$ cat src/rtl/mem_arb_pkg.sv
// Shared types and constants for the two-master memory port arbiter.
package mem_arb_pkg;

  // Arbiter sequencing: wait for a request, hold it on the memory side, answer the master
  typedef enum logic [1:0] {
    IDLE = 2'd0,
    BUSY = 2'd1,
    RESP = 2'd2
  } arb_state_t;

  // Index of a requesting master (0 = CPU core, 1 = second bus master)
  typedef logic req_id_t;

  // Read data returned to a master whose transaction was abandoned by the watchdog
  localparam logic [31:0] ERR_RDATA = 32'hDEAD_BEEF;

endpackage

$ cat src/rtl/mem_arb_watchdog.sv
// Wait-cycle watchdog for the memory port arbiter.
// Counts cycles the memory holds off s_ready while a request is outstanding,
// raises a one-cycle expire when the count reaches TIMEOUT, and keeps a
// sticky error flag that only reset clears. Instantiated by mem_port_arbiter
// only when ARB_WATCHDOG_TIMEOUT_EN is defined.
module mem_arb_watchdog #(
  parameter int TIMEOUT = 255
) (
  input  logic clk,
  input  logic resetn,
  input  logic start,
  input  logic busy,
  input  logic s_ready,
  output logic expire,
  output logic timeout_err
);

  localparam int CNT_W = $clog2(TIMEOUT + 1);

  logic [CNT_W-1:0] count;

  // Expire on the wait cycle that brings the count up to TIMEOUT; a ready in that same cycle wins
  always_comb begin
    expire = busy && !s_ready && (count == CNT_W'(TIMEOUT - 1));
  end

  // Wait-cycle counter, restarted whenever a new request is granted, plus the sticky error flag
  always_ff @(posedge clk) begin
    if (!resetn) begin
      count       <= '0;
      timeout_err <= 1'b0;
    end else begin
      if (start) begin
        count <= '0;
      end else if (busy && !s_ready && !expire) begin
        count <= count + 1'b1;
      end
      if (expire) begin
        timeout_err <= 1'b1;
      end
    end
  end

endmodule

$ cat src/rtl/mem_port_arbiter.sv
// Round-robin arbiter sharing one PicoRV32-native memory port between two masters.
// One transaction is in flight at a time: IDLE picks a winner and registers its
// request onto the s_* port, BUSY holds it until the memory answers, RESP pulses
// the winner's ready for one cycle with the captured read data.
// Optional feature: define ARB_WATCHDOG_TIMEOUT_EN to force completion of
// transactions the memory leaves hanging for TIMEOUT wait cycles.
module mem_port_arbiter
  import mem_arb_pkg::*;
#(
  parameter int ADDR_W  = 32,
  parameter int DATA_W  = 32,
  parameter int TIMEOUT = 255
) (
  input  logic                clk,
  input  logic                resetn,

  input  logic                m0_valid,
  input  logic [ADDR_W-1:0]   m0_addr,
  input  logic [DATA_W-1:0]   m0_wdata,
  input  logic [DATA_W/8-1:0] m0_wstrb,
  output logic                m0_ready,
  output logic [DATA_W-1:0]   m0_rdata,

  input  logic                m1_valid,
  input  logic [ADDR_W-1:0]   m1_addr,
  input  logic [DATA_W-1:0]   m1_wdata,
  input  logic [DATA_W/8-1:0] m1_wstrb,
  output logic                m1_ready,
  output logic [DATA_W-1:0]   m1_rdata,

  output logic                s_valid,
  output logic [ADDR_W-1:0]   s_addr,
  output logic [DATA_W-1:0]   s_wdata,
  output logic [DATA_W/8-1:0] s_wstrb,
  input  logic                s_ready,
  input  logic [DATA_W-1:0]   s_rdata,

  output logic                grant_id,
  output logic                timeout_err
);

  arb_state_t        state;
  req_id_t           rr_ptr;
  req_id_t           winner;
  logic              any_valid;
  logic              wd_expire;
  logic              complete;
  logic [DATA_W-1:0] resp_data;

  // Pick the winner (rr_ptr breaks ties) and decide how and with what data BUSY finishes
  always_comb begin
    any_valid = m0_valid | m1_valid;
    if (m0_valid && m1_valid) begin
      winner = rr_ptr;
    end else begin
      winner = req_id_t'(m1_valid);
    end
    complete  = (state == BUSY) && (s_ready || wd_expire);
    resp_data = s_ready ? s_rdata : DATA_W'(ERR_RDATA);
  end

  // Arbitration FSM with registered memory-side request and master-side responses
  always_ff @(posedge clk) begin
    if (!resetn) begin
      state    <= IDLE;
      rr_ptr   <= 1'b0;
      s_valid  <= 1'b0;
      s_addr   <= '0;
      s_wdata  <= '0;
      s_wstrb  <= '0;
      grant_id <= 1'b0;
      m0_ready <= 1'b0;
      m1_ready <= 1'b0;
      m0_rdata <= '0;
      m1_rdata <= '0;
    end else begin
      case (state)
        IDLE: begin
          if (any_valid) begin
            s_valid  <= 1'b1;
            s_addr   <= winner ? m1_addr  : m0_addr;
            s_wdata  <= winner ? m1_wdata : m0_wdata;
            s_wstrb  <= winner ? m1_wstrb : m0_wstrb;
            grant_id <= winner;
            rr_ptr   <= ~winner;
            state    <= BUSY;
          end
        end
        BUSY: begin
          if (complete) begin
            s_valid <= 1'b0;
            if (grant_id) begin
              m1_ready <= 1'b1;
              m1_rdata <= resp_data;
            end else begin
              m0_ready <= 1'b1;
              m0_rdata <= resp_data;
            end
            state <= RESP;
          end
        end
        RESP: begin
          m0_ready <= 1'b0;
          m1_ready <= 1'b0;
          m0_rdata <= '0;
          m1_rdata <= '0;
          state    <= IDLE;
        end
        default: begin
          state <= IDLE;
        end
      endcase
    end
  end

`ifdef ARB_WATCHDOG_TIMEOUT_EN
  mem_arb_watchdog #(
    .TIMEOUT(TIMEOUT)
  ) u_watchdog (
    .clk         (clk),
    .resetn      (resetn),
    .start       ((state == IDLE) && any_valid),
    .busy        (state == BUSY),
    .s_ready     (s_ready),
    .expire      (wd_expire),
    .timeout_err (timeout_err)
  );
`else
  assign wd_expire   = 1'b0;
  assign timeout_err = 1'b0;
`endif

endmodule
$ cat config.mk
export PLATFORM = asap7
export DESIGN_NAME = mem_port_arbiter
export DESIGN_NICKNAME = d
export VERILOG_FILES = /design/src/rtl/mem_arb_pkg.sv /design/src/rtl/mem_arb_watchdog.sv /design/src/rtl/mem_port_arbiter.sv
export SDC_FILE = /design/constraint.sdc
export NUM_CORES = 1
export LEC_CHECK = 0
export ABC_AREA = 1
export BUFFER_PORTS_ARGS = -buffer_cell BUFx3_ASAP7_75t_R
export CAP_MARGIN = 25
export CORE_ASPECT_RATIO = 0.7
export CORE_MARGIN = 1.2
export CORE_UTILIZATION = 25
export CORNER = BC
export CTS_CLUSTER_SIZE = 10
export DETAILED_ROUTE_END_ITERATION = 6
export GPL_TIMING_DRIVEN = 0
export PLACE_DENSITY_LB_ADDON = 0.05
export SYNTH_ARGS = -nofsm -noshare
export SYNTH_HDL_FRONTEND = slang
export SYNTH_HIERARCHICAL = 1
export SYNTH_MINIMUM_KEEP_SIZE = 0
export SYNTH_SLANG_ARGS = --single-unit
export TNS_END_PERCENT = 1
$ cat constraint.sdc
# times in ps, capacitances in fF
create_clock -name clk -period 220 [get_ports clk]
set_input_delay 44 -clock clk [delete_from_list [all_inputs] [get_ports clk]]
set_output_delay 44 -clock clk [all_outputs]
set_load 0.5 [all_outputs]
==> summary.md, run 1 <==
| Metric | Value |
|---|---|
| Status | `complete, no violations` |
| Reg-to-reg startpoint | `state[0]` |
| Worst R2R Path Depth | `6` |
| Post-route clock period utilization | `91.04%` |
| Clock H-tree levels | `4` |
| Sum Neg Setup Slack | `0 ps` |
| Dominant cell type by area after synthesis | `DFFHQNx1` |
| Area share of the largest cell type after synthesis | `33.58%` |
| CP Class | `reg -> reg` |
| CP max-delay cell | `DFFHQNx1` |
| Post-route cell area | `between 150 and 200 um2` |
| Fmax | `4993 MHz` |
| YS warnings | `32` |
| Overall power | `around 3.2 mW` |
| R2r setup slk | `20 ps` |
| First-pass GRT wire length | `5486 um` |
| Ports | `310` |
| Power per cell area | `around 20,000 mW/mm2` |
| Clk_skew | `roughly 4.4 ps` |
| Number of DRC markers in iteration 0 | `104` |
| CP Capture Type | `flip-flop` |
| Clock-pin slew on the worst setup and hold paths | `11 ps` |
| Core footprint | `about 470 um2` |
| Final net count | `1,594` |
| Multi-input gate area | `61.47 um2` |
| Worst path depth | `6` |
| Synth-to-Final Area Change | `32.61%` |
| Crit path required time | `267 ps` |
| Delay-heaviest family, CP | `flip-flops` |
| Top cells by count, synth | `284 x INVx1, 202 x AOI21x1, 168 x NAND2x1` |
| Yosys reg bits | `approximately 140` |
| Synth cell types | `21` |
| Crit-path max cell delay | `~57 ps` |
| Final Setup Violations | `0` |
| Hold Path Cell Cnt | `2` |
| Final Wtd Congestion | `0.5517` |
| Buf/Inv on CP | `2` |
| Hold_sp | `resetn` |
| Unrepaired setup endpoints after global routing | `no` |
| Root Buffer | `BUFx8` |
| Share of cells above drive strength 1 | `31.59%` |
| Die ar. | `between 500 and 600 um2` |
| Post-placement cell area | `152.4 um2` |
| Seq/Total Area, Yosys | `33.58%` |
| Routed vias/inst | `5.896` |
| Syn avg cell area | `0.1102 um2` |
| Slew Limit Fails | `0` |
| XOR/XNOR Fraction of Synth Area | `0.1329%` |
| Slew @ Worst Pin | `89.39 ps` |
| FF/Latch Area | `40.53 um2` |
| Mapped cell area | `120.7 um2` |
| Post-CTS setup buffers | `0` |
| Number of fill cells | `2,527` |
| Die H | `around 21 um` |
| Area contributors post-synth | `DFFHQNx1 34%, AOI21x1 20%, NAND2x1 12%` |
| Compound-Gate Fraction of Synth Area | `31.71%` |
| CP arrival | `248 ps` |
| Mapped Cells | `1,095` |
| Crit-path cells | `NAND2x2 > INVx1 > AOI21x1 > BUFx6f > NAND2x1 > AOI21x1` |
| # rows | `67` |
| DP Worst Slack | `about 16 ps` |
| Vias in the first global route | `9,444` |
| Final WS setup | `19.71 ps` |
| LEAKAGE | `98.63 nW` |
| Mapped Nets | `1,268` |
| CTS tree | `done` |
| Num CTS Buffers | `17` |
| DR WL/cell | `~2.3 um` |
| Hold crit path type | `in -> reg` |
| Remaining DRCs | `0` |
| Minimum hold slack | `6.909 ps` |
| Worst skew pair latency | `60 ps` |
| Main combinational cell family by area after synthesis | `compound AO/OA/AOI/OAI gates` |
| Worst reg2reg path endpoint | `m0_rdata[9]` |
| Vias | `9,445` |
| Cell mode on critical path | `AOI21x1` |
| Pin count of the biggest net entering global routing | `17` |
| GRT Total Usage | `7.605%` |
| Post-route non-filler standard cell count | `~1,600` |
| PortBufs | `306` |
| Final hold violations | `0` |
| Post_cts resized | `0` |
| Starting Density | `25.48%` |
| DPL Wire Length | `3005 um` |
| Main flop type after synthesis | `DFFHQNx1` |
| Critical Path Start Type | `flip-flop` |
| ANT nets after route | `0` |
| CTS sink cnt | `139` |
| Total of max-cap violations | `0` |
| Total gr overflow | `0` |
| Total Wirelength | `3722 um` |
| Maximum VDD drop | `7.487 mV` |
| Chip width | `roughly 29 um` |
| Drt first pass iters | `4` |
| Final core occ | `33.79%` |
| Adder-cell share of the synthesized area | `0%` |
| Worst Hold Path EP | `m1_ready` |
| Post-synthesis simple-gate area fraction | `19.08%` |
| Clk buf depth | `2` |
| Slew HR | `72.07%` |
| Final period demand of the worst path | `~200 ps` |
| Post-synth ARST share | `0%` |
| Antenna Diode Count | `0` |
| Dpl cells | `1,569` |
| Most common cell in the netlist | `INVx1` |
| Crit path max fanout | `10` |
area by class of cell:
| type | count | area share [%] |
|---|---|---|
| Tap cell | 168 | 3.060 |
| Clock buffer | 26 | 4.436 |
| Clock inverter | 6 | 0.3279 |
| Sequential cell | 139 | 25.32 |
| Inverter | 286 | 7.842 |
| Buffer | 75 | 3.816 |
| Multi-Input combinational cell | 594 | 38.40 |
| Tie cell | 1 | 0.02732 |
| Timing Repair Buffer | 307 | 16.77 |
how the worst max path moves through the flow:
stage,from,to,slack (ps)
floorplan,state[0],m1_ready,44
global placement,m0_valid,s_addr[26],16
detailed placement,m0_valid,s_addr[26],16
CTS,state[0],s_addr[15],19
global route,state[0],s_addr[16],10
finish,state[0],m0_rdata[9],20
state kept, by name (all words and copies together), names as in the netlist, 2 cells and up:
signal and cells:
s_addr 32, s_wdata 32, m1_rdata 32, m0_rdata 32, state 2, s_wstrb 4
placed cells by master (no fill, tap or decap), types with 2 or more instances in the layout:
| cell | netlist | layout |
|---|---|---|
| BUFx3 | 11 | 317 |
| INVx1 | 284 | 284 |
| AOI21x1 | 202 | 202 |
| NAND2x1 | 168 | 168 |
| DFFHQNx1 | 139 | 139 |
| OAI21x1 | 100 | 100 |
| NOR2x1 | 82 | 82 |
| BUFx2 | 57 | 61 |
| OA21x2 | 29 | 29 |
| BUFx16f | 0 | 16 |
| BUFx6f | 6 | 6 |
| AND2x2 | 5 | 5 |
| INVx3 | 1 | 4 |
| BUFx4f | 1 | 3 |
| INVx5 | 0 | 3 |
| NAND2x2 | 2 | 2 |
| AND3x1 | 2 | 2 |
| BUFx12 | 0 | 2 |
| BUFx24 | 0 | 2 |
routing by layer:
layer  vias to the layer above  global-route usage, %  wire, um
M7                           -                      0         0
M6                           0                      0         0
M5                           2                  4.126       329
M4                         276                  3.653       294
M3                         411                  12.37      1443
M2                        4834                  17.66      1654
M1                        3922                      -         -
power by group:
part | leakage (nW) | total (mW) | internal (mW) | switching (mW)
sequential | 22.7 | 1.07 | 1.05 | 0.0191
combinational | 68.5 | 0.758 | 0.318 | 0.440
clock | 7.44 | 1.41 | 0.931 | 0.483
total | 98.6 | 3.24 | 2.30 | 0.942
repair_timing:
action | 4_1_cts | 5_1_grt
endpoints found under the setup margin | 0 | 0
hold buffers | 1 | 0
endpoints found under the hold margin | 1 | 0
cell families (layout without fill, tap and decap cells):
group                     after synthesis  in the layout
DFF                                   139            139
AOI/OAI and AO/OA                     332            332
xor gates and xnor gates                1              1
and+or+nand+nor                       261            261
buffers and inverters                 361            700
other                                   1              1
Note: power is estimated with default switching activity, not from simulation.
==> run 2: changes to the inputs <==
- BUFFER_PORTS_ARGS: -buffer_cell BUFx3_ASAP7_75t_R -> not set
- DONT_BUFFER_PORTS: not set -> 1
- TNS_END_PERCENT: 1 -> 20
==> summary.md, run 2 (synthesis results as in run 1) <==
| Metric | Value |
|---|---|
| Vias in the first global route | `8,750 (was 9,444)` |
| Synth-to-Final Area Change | `19.76% (was 32.61%)` |
| Num CTS Buffers | `17 (unchanged)` |
| Sum Neg Setup Slack | `0 ps (unchanged)` |
| Post-route clock period utilization | `94.14% (was 91.04%)` |
| Clock H-tree levels | `4 (unchanged)` |
| DP Worst Slack | `14.96 ps (was 15.62 ps)` |
| Total Wirelength | `3687 um (was 3722 um)` |
| Commonest non-fill, non-tap cell in the layout | `INVx1 (was BUFx3)` |
| Share of cells above drive strength 1 | `23.36% (was 31.59%)` |
| Final Setup Violations | `0 (unchanged)` |
| Die H | `20.78 um (unchanged)` |
| Maximum VDD drop | `8.479 mV (was 7.487 mV)` |
| Power per cell area | `21,890 mW/mm2 (was 20,220 mW/mm2)` |
| Vias | `8,899 (was 9,445)` |
| CP arrival | `252 ps (was 248 ps)` |
| Fmax | `4829 MHz (was 4993 MHz)` |
| Post-route non-filler standard cell count | `1,448 (was 1,602)` |
| Crit path required time | `265 ps (was 267 ps)` |
| Antenna Diode Count | `0 (unchanged)` |
| Final period demand of the worst path | `207.1 ps (was 200.3 ps)` |
| Number of fill cells | `2,412 (was 2,527)` |
| Final hold violations | `0 (unchanged)` |
| Root Buffer | `BUFx8 (unchanged)` |
| Core footprint | `473.8 um2 (unchanged)` |
| Pin count of the biggest net entering global routing | `17 (unchanged)` |
| Clk_skew | `4.378 ps (was 4.352 ps)` |
| Post_cts resized | `0 (unchanged)` |
| LEAKAGE | `83.67 nW (was 98.63 nW)` |
| Chip width | `28.66 um (unchanged)` |
| DPL Wire Length | `2934 um (was 3005 um)` |
| Most frequent cells in the layout | `284 x INVx1, 211 x BUFx2, 202 x AOI21x1, 168 x NAND2x1, 139 x DFFHQNx1 (was 317 x BUFx3, 284 x INVx1, 202 x AOI21x1, 168 x NAND2x1, 139 x DFFHQNx1)` |
| Number of DRC markers in iteration 0 | `76 (was 104)` |
| Crit path max fanout | `10 (unchanged)` |
| Slew Limit Fails | `0 (unchanged)` |
| CTS tree | `done (unchanged)` |
| Total gr overflow | `0 (unchanged)` |
| Hold_buf cts | `154 (was 1)` |
| R2r setup slk | `13 ps (was 20 ps)` |
| ANT nets after route | `0 (unchanged)` |
| PortBufs | `0 (was 306)` |
| Remaining DRCs | `0 (unchanged)` |
| Minimum hold slack | `3.949 ps (was 6.909 ps)` |
| DR WL/cell | `2.546 um (was 2.323 um)` |
| Post-CTS setup buffers | `0 (unchanged)` |
| Routed vias/inst | `6.146 (was 5.896)` |
| Final Wtd Congestion | `0.5489 (was 0.5517)` |
| Die ar. | `595.7 um2 (unchanged)` |
| GRT Total Usage | `7.496% (was 7.605%)` |
| Final net count | `1,441 (was 1,594)` |
| CTS sink cnt | `139 (unchanged)` |
| Worst skew pair latency | `59 ps (was 60 ps)` |
| CP Capture Type | `flip-flop (unchanged)` |
| Clock-pin slew on the worst setup and hold paths | `10 ps (was 11 ps)` |
| Slew @ Worst Pin | `90.29 ps (was 89.39 ps)` |
| Unrepaired setup endpoints after global routing | `no (unchanged)` |
| CP Class | `reg -> reg (unchanged)` |
| Ports | `310 (unchanged)` |
| Total of max-cap violations | `0 (unchanged)` |
| Critical Path Start Type | `flip-flop (unchanged)` |
| # rows | `67 (unchanged)` |
| FF/Latch Area | `40.53 um2 (unchanged)` |
| Clk buf depth | `2 (unchanged)` |
| Dpl cells | `1,263 (was 1,569)` |
| Slew HR | `71.79% (was 72.07%)` |
| Starting Density | `25.48% (unchanged)` |
| Drt first pass iters | `4 (unchanged)` |
| Multi-input gate area | `61.47 um2 (unchanged)` |
| Final WS setup | `12.90 ps (was 19.71 ps)` |
| First-pass GRT wire length | `5343 um (was 5486 um)` |
| Hold crit path type | `in -> reg (unchanged)` |
| Status | `complete, no violations (unchanged)` |
run 2: changes by cell type in the layout (fill, tap and decap cells not counted), sizes merged:
cell  change
BUF     -154
run 2: power breakdown:
part | total (mW) | switching, mW | leakage (nW) | internal [mW]
registers | 1.07 | 0.0192 | 22.7 | 1.05
logic | 0.668 | 0.428 | 53.4 | 0.240
clock network | 1.43 | 0.479 | 7.59 | 0.953
total | 3.17 | 0.926 | 83.7 | 2.24
run 2: area by class of cell:
| cell class | count | area share [%] |
|---|---|---|
| multi-input cells | 594 | 42.52 |
| flip-flops and latches | 139 | 28.04 |
| inverters | 286 | 8.684 |
| repair buffers | 154 | 7.766 |
| clock buffers | 25 | 5.003 |
| plain buffers | 75 | 4.226 |
| well taps | 168 | 3.389 |
| clock inverters | 6 | 0.3429 |
| tie cells | 1 | 0.03026 |
run 2: final timing paths:
check / from / to / depth (start not counted)
hold / removal: m1_addr[10] / s_addr[10] / 4
setup reg to reg: rr_ptr / s_addr[17] / 7
setup / recovery: rr_ptr / s_addr[17] / 7
hold reg to reg: m1_rdata[28] / m1_rdata[28] / 3
run 2: worst max-delay path, stage by stage, from the launching register on:
cell and delay (ps):
DFFHQNx1 40, NAND2x1 29, NAND2x1 31, BUFx2 37
NOR2x1 14, OAI21x1 8, BUFx2 16, AOI21x1 8
run 2: per-layer routing:
layer	global-route usage [%]	up-vias	wire [um]
M1	-	3615	-
M2	17.11	4578	1581
M3	12.28	463	1435
M4	3.985	241	342
M5	3.883	2	327
M6	0	0	0
M7	0	-	0
run 2: per-stage QoR:
step / cell area [um2] / util, % / total power [mW]
finish: 144.6 / 30.51 / 3.165
global placement: 125.6 / 26.51 / 1.690
detailed placement: 125.6 / 26.51 / 1.690
floorplan: 120.7 / - / 1.601
CTS: 144.6 / 30.51 / 3.215
global route: 144.6 / 30.51 / 3.279
